<file path="src/rtl/mem_stage_lsu.sv">
// RV32I memory-stage load/store unit: drives the req/ack data bus,
// aligns store lanes, extends load data and stalls while busy.
module mem_stage_lsu #(
  parameter int TIMEOUT = 16
) (
  input  logic        clk,
  input  logic        rst,
  input  logic        valid_in,
  input  logic [31:0] alu_result_in,
  input  logic [31:0] store_data_in,
  input  logic [4:0]  instruction_rd_in,
  input  logic        register_write_enable_in,
  input  logic        mem_read_in,
  input  logic        mem_write_in,
  input  logic [2:0]  funct3_in,
  output logic        mem_req,
  output logic        mem_we,
  output logic [31:0] mem_addr,
  output logic [31:0] mem_wdata,
  output logic [3:0]  mem_wstrb,
  input  logic [31:0] mem_rdata,
  input  logic        mem_ack,
  output logic [31:0] wb_data_out,
  output logic [4:0]  instruction_rd_out,
  output logic        register_write_enable_out,
  output logic        mem_fault,
  output logic        stall
);

  localparam logic [7:0] CNT_LAST = 8'(TIMEOUT - 1);

  typedef enum logic [1:0] {
    IDLE,
    REQ,
    RESP
  } state_t;

  state_t      state;
  state_t      state_nx;
  logic [7:0]  cnt;
  logic [7:0]  cnt_nx;
  logic        abort_q;
  logic        abort_nx;
  logic [31:0] rdata_q;
  logic [31:0] rdata_nx;
  logic [1:0]  lo_q;
  logic [1:0]  lo_nx;
  logic [2:0]  f3_q;
  logic [2:0]  f3_nx;
  logic        ld_q;
  logic        ld_nx;

  logic        req_nx;
  logic        we_nx;
  logic [31:0] addr_nx;
  logic [31:0] wdata_nx;
  logic [3:0]  wstrb_nx;

  logic        access;
  logic        f3_ok;
  logic        misal;
  logic        bad;
  logic        legal;
  logic        sz_b;
  logic        sz_h;
  logic [31:0] lane_wdata;
  logic [3:0]  lane_wstrb;

  function automatic logic [31:0] extract(
    input logic [31:0] d,
    input logic [1:0]  lo,
    input logic [2:0]  f3
  );
    logic [31:0] ln;
    logic [31:0] r;
    ln = d >> {lo, 3'b000};
    unique case (f3)
      3'b000:  r = {{24{ln[7]}}, ln[7:0]};
      3'b001:  r = {{16{ln[15]}}, ln[15:0]};
      3'b100:  r = {24'h0, ln[7:0]};
      3'b101:  r = {16'h0, ln[15:0]};
      default: r = d;
    endcase
    return r;
  endfunction

  always_comb begin
    access = valid_in & (mem_read_in | mem_write_in);
    if (mem_read_in)
      f3_ok = funct3_in inside {3'b000, 3'b001, 3'b010, 3'b100, 3'b101};
    else
      f3_ok = funct3_in inside {3'b000, 3'b001, 3'b010};
    misal = ((funct3_in[1:0] == 2'b01) & alu_result_in[0])
          | ((funct3_in[1:0] == 2'b10) & (|alu_result_in[1:0]));
    bad   = access & ((mem_read_in & mem_write_in) | ~f3_ok | misal);
    legal = access & ~bad;
  end

  always_comb begin
    sz_b       = funct3_in[1:0] == 2'b00;
    sz_h       = funct3_in[1:0] == 2'b01;
    lane_wdata = store_data_in;
    lane_wstrb = 4'b1111;
    unique case (1'b1)
      sz_b: begin
        lane_wdata = {4{store_data_in[7:0]}};
        lane_wstrb = 4'b0001 << alu_result_in[1:0];
      end
      sz_h: begin
        lane_wdata = {2{store_data_in[15:0]}};
        lane_wstrb = 4'b0011 << alu_result_in[1:0];
      end
      default: ;
    endcase
  end

  always_comb begin
    state_nx  = state;
    cnt_nx    = cnt;
    abort_nx  = abort_q;
    rdata_nx  = rdata_q;
    lo_nx     = lo_q;
    f3_nx     = f3_q;
    ld_nx     = ld_q;
    req_nx    = mem_req;
    we_nx     = mem_we;
    addr_nx   = mem_addr;
    wdata_nx  = mem_wdata;
    wstrb_nx  = mem_wstrb;
    stall     = 1'b0;
    mem_fault = 1'b0;
    wb_data_out               = alu_result_in;
    instruction_rd_out        = instruction_rd_in;
    register_write_enable_out = register_write_enable_in & valid_in;

    unique case (state)
      IDLE: begin
        if (bad) begin
          mem_fault                 = 1'b1;
          register_write_enable_out = 1'b0;
        end else if (legal) begin
          stall    = 1'b1;
          register_write_enable_out = 1'b0;
          req_nx   = 1'b1;
          we_nx    = mem_write_in;
          addr_nx  = {alu_result_in[31:2], 2'b00};
          wdata_nx = mem_write_in ? lane_wdata : 32'h0;
          wstrb_nx = mem_write_in ? lane_wstrb : 4'h0;
          cnt_nx   = 8'h0;
          abort_nx = 1'b0;
          lo_nx    = alu_result_in[1:0];
          f3_nx    = funct3_in;
          ld_nx    = mem_read_in;
          state_nx = REQ;
        end
      end
      REQ: begin
        stall = 1'b1;
        register_write_enable_out = 1'b0;
        // ack in the expiry cycle still completes the access
        if (mem_ack) begin
          rdata_nx = extract(mem_rdata, lo_q, f3_q);
          req_nx   = 1'b0;
          state_nx = RESP;
        end else if (cnt == CNT_LAST) begin
          req_nx   = 1'b0;
          abort_nx = 1'b1;
          state_nx = RESP;
        end else begin
          cnt_nx = cnt + 8'h1;
        end
      end
      RESP: begin
        if (abort_q) begin
          mem_fault                 = 1'b1;
          register_write_enable_out = 1'b0;
        end else if (ld_q) begin
          wb_data_out               = rdata_q;
          register_write_enable_out = register_write_enable_in;
        end else begin
          register_write_enable_out = 1'b0;
        end
        abort_nx = 1'b0;
        state_nx = IDLE;
      end
      default: state_nx = IDLE;
    endcase
  end

  always_ff @(posedge clk) begin
    if (!rst) begin
      state     <= IDLE;
      cnt       <= 8'h0;
      abort_q   <= 1'b0;
      rdata_q   <= 32'h0;
      lo_q      <= 2'b00;
      f3_q      <= 3'b000;
      ld_q      <= 1'b0;
      mem_req   <= 1'b0;
      mem_we    <= 1'b0;
      mem_addr  <= 32'h0;
      mem_wdata <= 32'h0;
      mem_wstrb <= 4'h0;
    end else begin
      state     <= state_nx;
      cnt       <= cnt_nx;
      abort_q   <= abort_nx;
      rdata_q   <= rdata_nx;
      lo_q      <= lo_nx;
      f3_q      <= f3_nx;
      ld_q      <= ld_nx;
      mem_req   <= req_nx;
      mem_we    <= we_nx;
      mem_addr  <= addr_nx;
      mem_wdata <= wdata_nx;
      mem_wstrb <= wstrb_nx;
    end
  end

endmodule

</file>
<file path="config.mk">
export PLATFORM = asap7
export DESIGN_NAME = mem_stage_lsu
export DESIGN_NICKNAME = d
export VERILOG_FILES = /design/src/rtl/mem_stage_lsu.sv
export SDC_FILE = /design/constraint.sdc
export NUM_CORES = 1
export LEC_CHECK = 0
export ABC_AREA = 1
export BUFFER_PORTS_ARGS = -buffer_cell BUFx3_ASAP7_75t_R
export CAP_MARGIN = 20
export CORE_MARGIN = 1
export CORE_UTILIZATION = 40
export CORNER = TC
export DETAILED_ROUTE_END_ITERATION = 10
export PLACE_DENSITY_LB_ADDON = 0.25
export SLEW_MARGIN = 20
export SYNTH_ARGS = -nofsm -noshare
export SYNTH_HDL_FRONTEND = slang
export SYNTH_SLANG_ARGS = --single-unit
</file>
<file path="constraint.sdc">
# times in ps, capacitances in fF
create_clock -name clk -period 495 [get_ports clk]
set_input_delay 0 -clock clk [delete_from_list [all_inputs] [get_ports clk]]
set_output_delay 0 -clock clk [all_outputs]
set_load 10 [all_outputs]
</file>
After elaboration in Yosys (flattened, before gate mapping)
Cells that the tools add are included. Widths: inputs -> output; s select.

Register bits: 117. Latch bits: 0. Bits in writable memories: 0. ROM bits: 0. Input bits: 111. Output and inout bits: 110. Word-level logic and storage cells: 102. Memories kept: 0.

$add $sub $neg: 1. Multiply operators: 0. Divide/modulo/power cells: 0. $lt $le $gt $ge: 0. Equality and inequality tests: 18. Shift-type cells: 3. Mux-type cells: 40. Bitwise operators: 13. Reductions and logical operators: 15.

Operator list (number): $mux 32 (4); $pmux 32 s4 (1); $pmux 32 s2 (1); $mux 8 (4); $shr 32x5->16 (1); $mux 1 (17); $pmux 8 s2 (1); $eq 3x3->1 const B (4); $ne 2x2->1 const B (5); $reduce_and 5->1 (2); $add 8x1->8 const B (1); $eq 8x4->1 const B (1); $mux 2 (4); $pmux 4 s2 (1); $and 1x1->1 (7); $eq 3x1->1 const B (2); $logic_not 3->1 (2); $pmux 1 s2 (3); $pmux 1 s3 (2); $reduce_and 3->1 (2); $reduce_bool 3->1 (2); $reduce_bool 5->1 (1); $eq 2x1->1 const B (2); $eq 2x2->1 const B (2); 13 further kinds (18).

Logic depth before layout (Yosys ltp)
Gate-level depths: netlist of the first run.

Depth after elaboration: 12. Mapped depth: 10. Mapped depth without buffers: 8.

Worst setup path before layout of the first run
No wires, ideal clock.

Path kind: reg-to-output. From: register state[1]. To: output stall. Arrival: 273.5 ps. Data required time: 495.0 ps. Slack: 221.5 ps. Cell stages (with the launch flop): 8. Path buffers: 2. Cells stage by stage: DFFHQNx1 AND2x2 NAND2x1 INVx1 NAND3x1 BUFx3 BUFx2 NAND2x1.

Word-level cells in the longest chain between the ends: 2. Elaborated cells between the ends (all ways): 3. Classes of those cells: eq/ne: 1; mux: 1; reduce/logical: 1.

RTL lines: from (decl) (RTL line 38) `state_t state;`; from (signal assigned) (RTL line 205) `state <= state_nx;`; $eq 2x1->1 or $logic_not 2->1 (tied branches) (RTL line 136) `unique case (state)`; $pmux 1 s2 (*) (RTL line 136); to (decl) (RTL line 27) `output logic stall`.

Mark *: on every way between the ends. The rest lies on a longest branch, timed or not.

Final worst setup path of the first run
From: register state[0]. To: output wb_data_out[24].

Word-level cells in the longest chain between the ends: 2.

RTL lines: $eq 2x2->1 (RTL line 136); $mux 32 (RTL line 136); to (decl) (RTL line 23) `output logic [31:0] wb_data_out,`.

No other way between the ends.

==> flow_metrics.tcl, run 1 <==
set metrics [dict create \
    critical_path.max_fanout 25 \
    path_clk_slew_ps 15 \
    worstMarginPinSlew_ps 212 \
    crit_type "flop to output pin" \
    routed_wirelength_um 2750 \
    violations "hold timing" \
    synth-seq-cells 117 \
    fmax_mhz 2390 \
    rows 58 \
    cts_root_buf "BUFx4" \
    clock_latency_ps 84 \
    worstPathArrival_ps 419 \
    syn_avg_cell_area_um2 0.120 \
    crit_chain "INVx1 > OR4x1 > BUFx6f > NOR2x1 > AO21x1 > BUFx3" \
    chipHeight_um 18.0 \
    rsz0062_at_grt "false" \
    ant_nets 0 \
    fin_crit_ps 419 \
    cts_tree "done" \
    grt_start_max_net_pins 74 \
    hold_depth 4 \
    power_density_nw_per_um2 5900 \
    cp.required_ps 495 \
    antenna_cells 0 \
    leakagePower_nw 155 \
    setup_viol 0 \
    initialDrtViolationCount 55 \
    cts.sinks 117 \
    grt_usage_pct 9.64 \
    initial_core_util_pct 41.1 \
    seq_area_frac_synth_pct 33.3 \
    hpwl_um 1880 \
    htree_levels 4 \
    hold_viol 9 \
    dp_cells 1129 \
    drive_gt1_share_pct 52.3 \
    worstHoldStart "rst" \
    slowest_delay_ps 113 \
    clockBufferDepth 2 \
    cts_made_buffers 17 \
    slowest_stage "OR4x1" \
    postPlaceCellArea_um2 119 \
    final_cells 1568 \
    crit_family "simple AND/OR/NAND/NOR gates" \
    pre_cts_slack_ps 161 \
    fill_cells 1286 \
    layout_common_cells "407 x BUFx2, 214 x BUFx3, 127 x INVx1" \
    design_area_um2 157 \
    final_common_cell "BUFx2" \
    ioPinCount 221 \
    timing.hold.ws_ps -1.65 \
    synth_cell_types 32 \
    grt_pass1_wl_um 4050 \
    rrSetupSlack_ps 105 \
    overflow 0 \
    vias 9569 \
    drv_slew 0 \
    io_buffers 208 \
    syn_to_final_growth_pct 53.1 \
    slew_headroom_pct 33.8 \
    setup_ws_ps 75.8 \
    syn_inst 857 \
    die_x_um 18.0 \
    grt_pass1_vias 8520 \
    dr.pass1.iters 4 \
    end_kind "output pin" \
    critPathBufInv 3 \
    startpoint_type "flop" \
    gp_congestion 0.561 \
    drc 0 \
    rr_startpoint "state[0]" \
    maxCapViolations 0 \
    wire_per_inst_um 1.75 \
    coreArea_um2 249 \
    fin_crit_sh_pct 84.7 \
    rr_worst_depth 11 \
    reg2reg_to "rdata_q[14]" \
    dieArea_um2 324 \
    postCtsSetupRepairBufs 0 \
    nets 1550 \
    status "finished with violations" \
    synth_area_um2 102 \
    ir_worst_vdd_uv 4430 \
    finClkSkew_ps 5.03 \
    holdCritPathClass "input pin to flop" \
    hold_end "rdata_q[25]" \
    tns_ps 0 \
    ys_warn_count 1 \
    viasPerCell 6.10 \
]
## how the worst max path moves through the flow
stage,startpoint,endpoint,cells past startpoint
2_1_floorplan,state[1],stall,7
3_3_place_gp,funct3_in[1],cnt[7],10
3_5_place_dp,funct3_in[1],cnt[7],10
4_1_cts,state[0],wb_data_out[24],6
5_1_grt,state[0],wb_data_out[28],6
6_report,state[0],wb_data_out[24],6
## flip-flops by register name, indices dropped and copies added, names as in the netlist
register	cells
abort_q	1
cnt	8
f3_q	3
ld_q	1
lo_q	2
mem_addr	30
mem_req	1
mem_wdata	32
mem_we	1
mem_wstrb	4
rdata_q	32
state	2
## cell type report
type | count | area, um^2 | share of cell area [%]
Multi-Input combinational cell | 541 | 56.4 | 35.9
Sequential cell | 117 | 34.1 | 21.8
Clock buffer | 23 | 5.67 | 3.62
Clock inverter | 9 | 2.01 | 1.28
Tap cell | 116 | 3.38 | 2.16
Inverter | 135 | 6.14 | 3.91
Tie cell | 2 | 0.0875 | 0.0558
Timing Repair Buffer | 625 | 49.0 | 31.3
## cell usage after synthesis
library cell    n  area share (%)
INVx2           3            0.17
BUFx5           2            0.23
BUFx6f          5            0.71
BUFx3          10            0.85
NOR2x2          4            0.57
XOR2x2          2            0.31
OR3x1           2            0.17
DFFHQNx1      117              33
INVx6           1            0.11
AOI21x1        92              10
OAI22x1         1            0.14
AO32x1          8            0.91
NAND3x1         7             1.1
AND3x1          3            0.26
BUFx4           1            0.10
BUFx2          42             3.0
INVx4           1           0.085
INVx3           2            0.14
OAI21x1        81             9.2
NOR2x1         66             5.6
AO21x1        107             9.1
OR4x1           1            0.10
BUFx12f         3            0.77
AOI221x1        2            0.40
OA21x2         53             5.3
TIELOx1         1           0.043
NOR3x2          1            0.28
INVx1         128             5.5
OA211x2         8            0.91
AND2x2          3            0.26
NAND2x2        23             3.3
NAND2x1        77             6.6
## cells by family after synthesis
logic type	share of synthesized area (%)
other cells	0.0427
buf+inv	11.6
flops	33.3
compound gates	36.5
simple gates	18.2
xor+xnor	0.313
## worst register-to-register path, stage by stage (launching register included)
cell and delay (ps):
DFFHQNx1 61, INVx1 25, NAND2x2 35, NOR2x1 19, BUFx3 36, INVx2 79
AO21x1 35, BUFx2 20, AOI21x1 9, BUFx2 25, AOI21x1 11, BUFx2 21
## metrics by stage
stage                     utilization (%)  total power [W]
after CTS                            57.9         0.000906
final                                62.9         0.000925
after detailed placement             47.9         0.000483
after global routing                 62.9         0.000946
after floorplan                         -         0.000441
after global placement               47.9         0.000483
## routing by layer
metal  wire length (um)  up-vias  track usage, %
M2                 1030     4942            21.7
M6                    0        0               0
M5                  138        0            3.14
M4                  252      163            3.23
M1                    -     3940               -
M7                    0        -               0
M3                 1330      524            19.1
## repair_timing
item,4_1_cts,5_1_grt
hold endpoints to repair,111,48
hold buffers,236,171
gates resized for setup,0,0
## report_power, final
group / total [W] / internal (W) / leakage (nW) / switching (W)
Combinational: 0.000225 / 0.0000995 / 119 / 0.000126
Sequential: 0.000301 / 0.000295 / 25.8 / 0.00000663
Clock: 0.000398 / 0.000257 / 9.97 / 0.000141
No activity file was read; power rests on OpenSTA's default activity.
==> inputs of run 2 (changes only) <==
==> constraint.sdc (replaced) <==
# times in ps, capacitances in fF
create_clock -name clk -period 380 [get_ports clk]
set_input_delay 0 -clock clk [delete_from_list [all_inputs] [get_ports clk]]
set_output_delay 0 -clock clk [all_outputs]
set_load 10 [all_outputs]
==> run 2 against run 1 <==
Compared with the run above:
- the run now ends clean
- routed wire length is 2.7% higher
- clock-buffer cell count is 2 lower
- utilization fell by 0.31 points
- total power grew 26%
- clock skew hardly changed
- worst setup slack worse by 58 ps
- sequential power up 30%
- first-iteration DRC count grew to 2.8 times the previous value
- critical path type unchanged
- design area is 0.49% lower
- flip-flop and latch count unchanged
- via count grew 2.2%
- largest cell class unchanged
- register-to-register slack lost 76 ps
==> flow_metrics.tcl, run 2 (synthesized netlist as in run 1, its figures left out) <==
set metrics [dict create \
    leakagePower_nw 155 \
    gp_congestion 0.588 \
    slowest_stage "DFFHQNx1" \
    critPathBufInv 3 \
    dieArea_um2 324 \
    final_cells 1572 \
    finClkSkew_ps 5.01 \
    coreArea_um2 249 \
    cts_made_buffers 17 \
    rr_worst_depth 10 \
    rrSetupSlack_ps 29 \
    holdCritPathClass "input pin to output pin" \
    worstPathArrival_ps 362 \
    grt_start_max_net_pins 74 \
    drive_gt1_share_pct 52.4 \
    dr.pass1.iters 4 \
    end_kind "output pin" \
    ant_nets 0 \
    startpoint_type "flop" \
    slew_headroom_pct 45.1 \
    reg2reg_to "rdata_q[11]" \
    vias 9781 \
    htree_levels 4 \
    overflow 0 \
    power_density_nw_per_um2 7480 \
    path_clk_slew_ps 15 \
    worstMarginPinSlew_ps 176 \
    rsz0062_at_grt "false" \
    drv_slew 0 \
    seqCellArea_um2 34.1 \
    hold_end "instruction_rd_out[0]" \
    cts_tree "done" \
    drc 0 \
    cp.required_ps 380 \
    nets 1554 \
    slowest_delay_ps 70 \
    final_common_cell "BUFx2" \
    crit_type "flop to output pin" \
    hpwl_um 1890 \
    grt_pass1_vias 8654 \
    syn_to_final_growth_pct 52.3 \
    layout_common_cells "405 x BUFx2, 220 x BUFx3, 127 x INVx1" \
    setup_viol 0 \
    cts.sinks 117 \
    viasPerCell 6.22 \
    grt_usage_pct 9.96 \
    die_x_um 18.0 \
    initial_core_util_pct 41.1 \
    dp_cells 1135 \
    clockBufferDepth 2 \
    multi_input_area_um2 56.4 \
    design_area_um2 156 \
    fill_cells 1325 \
    rows 58 \
    fmax_mhz 2760 \
    antenna_cells 0 \
    cts_root_buf "BUFx4" \
    clock_latency_ps 84 \
    crit_chain "AND2x2 > NAND2x1 > INVx1 > NAND3x1 > BUFx12 > NAND2x1 > BUFx3" \
    ioPinCount 221 \
    worstHoldStart "instruction_rd_in[0]" \
    maxCapViolations 0 \
    initialDrtViolationCount 153 \
    rr_startpoint "state[0]" \
    path_common_cell "NAND2x1" \
    crit_family "simple AND/OR/NAND/NOR gates" \
    hold_depth 0 \
    top_regs "mem_wdata (32), rdata_q (32), mem_addr (30)" \
    status "complete, no violations" \
    io_buffers 208 \
    fin_crit_ps 362 \
    fin_crit_sh_pct 95.3 \
    wire_per_inst_um 1.80 \
    hold_viol 0 \
    chipHeight_um 18.0 \
    postPlaceCellArea_um2 120 \
    ir_worst_vdd_uv 3190 \
    critical_path.max_fanout 73 \
    routed_wirelength_um 2820 \
    grt_pass1_wl_um 4180 \
    tns_ps 0 \
]
-- run 2: changes by cell type in the layout (fill, tap and decap cells not counted), moves of 2 or more --
cell / previous run / this run
INVx6: 3 / 7
CKINVDCx5p33: 5 / 1
BUFx24: 5 / 3
BUFx3: 214 / 220
BUFx2: 407 / 405
-- run 2: per-layer routing --
metal | routed length (um) | GRT usage (%) | part of all wire [%] | vias to the layer above
M1 | - | - | - | 3948
M6 | 0 | 0 | 0 | 0
M7 | 0 | 0 | 0 | -
M4 | 272 | 3.28 | 9.6 | 165
M3 | 1380 | 19.6 | 49 | 563
M2 | 1040 | 22.6 | 37 | 5105
M5 | 131 | 3.17 | 4.6 | 0
-- run 2: stage by stage --
step	utilization (%)	worst slack [ps]	hold slack, ps	power, W
4_1_cts	57.6	13.7	-47.6	0.00114
3_5_place_dp	48.1	65.8	0.205	0.000630
6_report	62.5	18.0	0.200	0.00117
2_1_floorplan	-	106	2.21	0.000574
5_1_grt	62.5	0.193	-0.0586	0.00119
3_3_place_gp	48.1	69.0	0.205	0.000630
-- run 2: layout make-up --
cell class,count,area share (%)
multi-input combinational,541,36.1
inverter,135,3.93
clock buffer,21,3.13
tap,116,2.17
clock inverter,11,1.04
sequential,117,21.9
timing repair buffer,629,31.7
tie,2,0.0561
-- run 2: what timing repair did --
item / in CTS / in global routing
setup endpoints to repair: 0 / 1
hold endpoints to repair: 112 / 51
setup buffers: 0 / 0
hold buffers: 236 / 169
resized for setup: 0 / 1
-- run 2: how the worst max path moves through the flow --
| stage | start | endpoint | slack [ps] | cells after the start |
|---|---|---|---|---|
| floorplan | state[1] | stall | 106 | 7 |
| global placement | state[1] | cnt[6] | 69 | 8 |
| detailed placement | state[1] | cnt[6] | 66 | 8 |
| CTS | state[1] | stall | 14 | 7 |
| global route | state[1] | stall | 0.2 | 7 |
| finish | state[1] | stall | 18 | 7 |
-- run 2: worst register-to-register path: cells and delay by family, from the launching register on --
kind / cells / stage delay, ps
buf+inv: 5 / 150
simple gates: 2 / 64
flops: 1 / 62
compound gates: 3 / 61
-- run 2: power by group --
group          leakage, nW  switching [W]  internal (W)  total [W]
clock network         9.01       0.000187      0.000293   0.000479
registers             25.8     0.00000836      0.000384   0.000392
logic                  120       0.000165      0.000131   0.000295
==> inputs of run 3 (changes only) <==
--- a/config.mk
+++ b/config.mk
@@ -8,11 +8,13 @@
 export ABC_AREA = 1
 export BUFFER_PORTS_ARGS = -buffer_cell BUFx3_ASAP7_75t_R
 export CAP_MARGIN = 20
-export CORE_MARGIN = 1
+export CORE_MARGIN = 2
 export CORE_UTILIZATION = 40
 export CORNER = TC
 export DETAILED_ROUTE_END_ITERATION = 10
+export GPL_TIMING_DRIVEN = 0
 export PLACE_DENSITY_LB_ADDON = 0.25
+export RECOVER_POWER = 25
 export SLEW_MARGIN = 20
 export SYNTH_ARGS = -nofsm -noshare
 export SYNTH_HDL_FRONTEND = slang
==> run 3 against run 2 <==
Compared with the run above:
- global-route usage down 0.82 points
- first-iteration DRC count rose by 7.2%
- worst hold slack better by 1.3 ps
- clock power fell by 8.1%
- critical path depth fell by 1
- flip-flop and latch count unchanged
- total power fell by 2.2%
- critical endpoint is now wb_data_out[6]
==> flow_metrics.tcl, run 3 (synthesized netlist as in run 1, its figures left out) <==
set metrics [dict create \
    status "complete, no violations" \
    initialDrtViolationCount 164 \
    hold_viol 0 \
    cts_root_buf "BUFx4" \
    setup_viol 0 \
    leakagePower_nw 159 \
    top_regs "mem_wdata (32), rdata_q (32), mem_addr (30)" \
    die_x_um 20.0 \
    ir_worst_vdd_uv 4280 \
    routed_wirelength_um 3220 \
    crit_type "flop to output pin" \
    fmax_mhz 2750 \
    end_kind "output pin" \
    layout_common_cells "504 x BUFx2, 173 x BUFx3, 128 x INVx1" \
    clockBufferDepth 2 \
    multi_input_area_um2 56.4 \
    grt_usage_pct 9.14 \
    rows 58 \
    antenna_cells 0 \
    ioPinCount 221 \
    finClkSkew_ps 5.05 \
    dr.pass1.iters 4 \
    fin_crit_sh_pct 95.8 \
    htree_levels 4 \
    viasPerCell 6.18 \
    hpwl_um 2350 \
    final_common_cell "BUFx2" \
    grt_pass1_wl_um 4720 \
    io_buffers 209 \
    syn_to_final_growth_pct 55.5 \
    worstMarginPinSlew_ps 100 \
    initial_core_util_pct 41.1 \
    cp.required_ps 380 \
    gp_congestion 0.585 \
    rsz0062_at_grt "false" \
    slew_headroom_pct 68.6 \
    grt_start_max_net_pins 20 \
    fill_cells 1345 \
    drive_gt1_share_pct 54.2 \
    worstPathArrival_ps 364 \
    ant_nets 0 \
    fin_crit_ps 364 \
    clock_latency_ps 83 \
    tns_ps 0 \
    coreArea_um2 249 \
    path_clk_slew_ps 17 \
    dieArea_um2 400 \
    cts.sinks 117 \
    cts_made_buffers 17 \
    nets 1613 \
    maxCapViolations 0 \
    chipHeight_um 20.0 \
    wire_per_inst_um 1.97 \
    drc 0 \
    setup_ws_ps 15.9 \
    critical_path.max_fanout 10 \
    seqCellArea_um2 34.1 \
    vias 10100 \
    cts_tree "done" \
    holdCritPathClass "input pin to flop" \
    power_density_nw_per_um2 7160 \
    pre_cts_slack_ps 79.4 \
    overflow 0 \
    drv_slew 0 \
    startpoint_type "flop" \
    grt_pass1_vias 8929 \
]
-- run 3: power by group --
part | internal (W) | total [W] | switching (W)
Clock | 0.000263 | 0.000440 | 0.000177
Combinational | 0.000136 | 0.000309 | 0.000173
Sequential | 0.000384 | 0.000392 | 0.00000759
Total | 0.000783 | 0.00114 | 0.000357
-- run 3: cell type report --
type / count / share of cell area (%)
plain buffers: 62 / 3.61
repair buffers: 626 / 30.1
tie cells: 2 / 0.0549
clock inverters: 11 / 0.668
clock buffers: 20 / 2.79
multi-input cells: 541 / 35.4
well taps: 116 / 2.12
flip-flops and latches: 117 / 21.4
inverters: 135 / 3.84
-- run 3: metal layers --
| layer | vias to the layer above | global-route usage, % | share of wire, % | wire length (um) |
|---|---|---|---|---|
| M1 | 4065 | - | - | - |
| M2 | 5243 | 19.8 | 37 | 1200 |
| M3 | 593 | 17.8 | 48 | 1540 |
| M4 | 167 | 3.24 | 8.8 | 283 |
| M5 | 0 | 3.83 | 6.0 | 192 |
| M6 | 0 | 0 | 0 | 0 |
| M7 | - | 0 | 0 | 0 |
-- run 3: per-stage QoR --
| step | hold WS, ps | cells | cell area (um^2) | utilization, % | power [W] |
|---|---|---|---|---|---|
| global route | -0.943 | 1630 | 159 | 63.9 | 0.00117 |
| CTS | -47.1 | 1459 | 148 | 59.1 | 0.00112 |
| global placement | 24.5 | 1183 | 124 | 49.8 | 0.000644 |
| floorplan | 2.21 | 858 | 102 | - | 0.000574 |
| finish | 1.53 | 1630 | 159 | 63.9 | 0.00114 |
| detailed placement | 24.7 | 1183 | 124 | 49.8 | 0.000644 |
-- run 3: path summary, 6_finish.rpt --
check / to / start / depth (start not counted) / slack [ps]
setup / recovery: wb_data_out[6] / state[0] / 6 / 16
hold / removal: mem_addr[21] / alu_result_in[21] / 7 / 2
setup reg to reg: rdata_q[14] / state[0] / 11 / 23
hold reg to reg: mem_req / mem_req / 1 / 63
-- run 3: worst max-delay path: stages (launching register included) --
cell	delay [ps]
DFFHQNx1	61
INVx1	25
OR4x1	42
BUFx2	40
BUFx2	44
AO21x1	33
BUFx3	32
-- run 3: what timing repair did --
item / 4_1_cts / 5_1_grt
hold endpoints to repair: 109 / 53
gates resized for setup: 0 / 2
hold buffers: 246 / 171
endpoints found under the setup margin: 1 / 19
setup buffers: 0 / 0
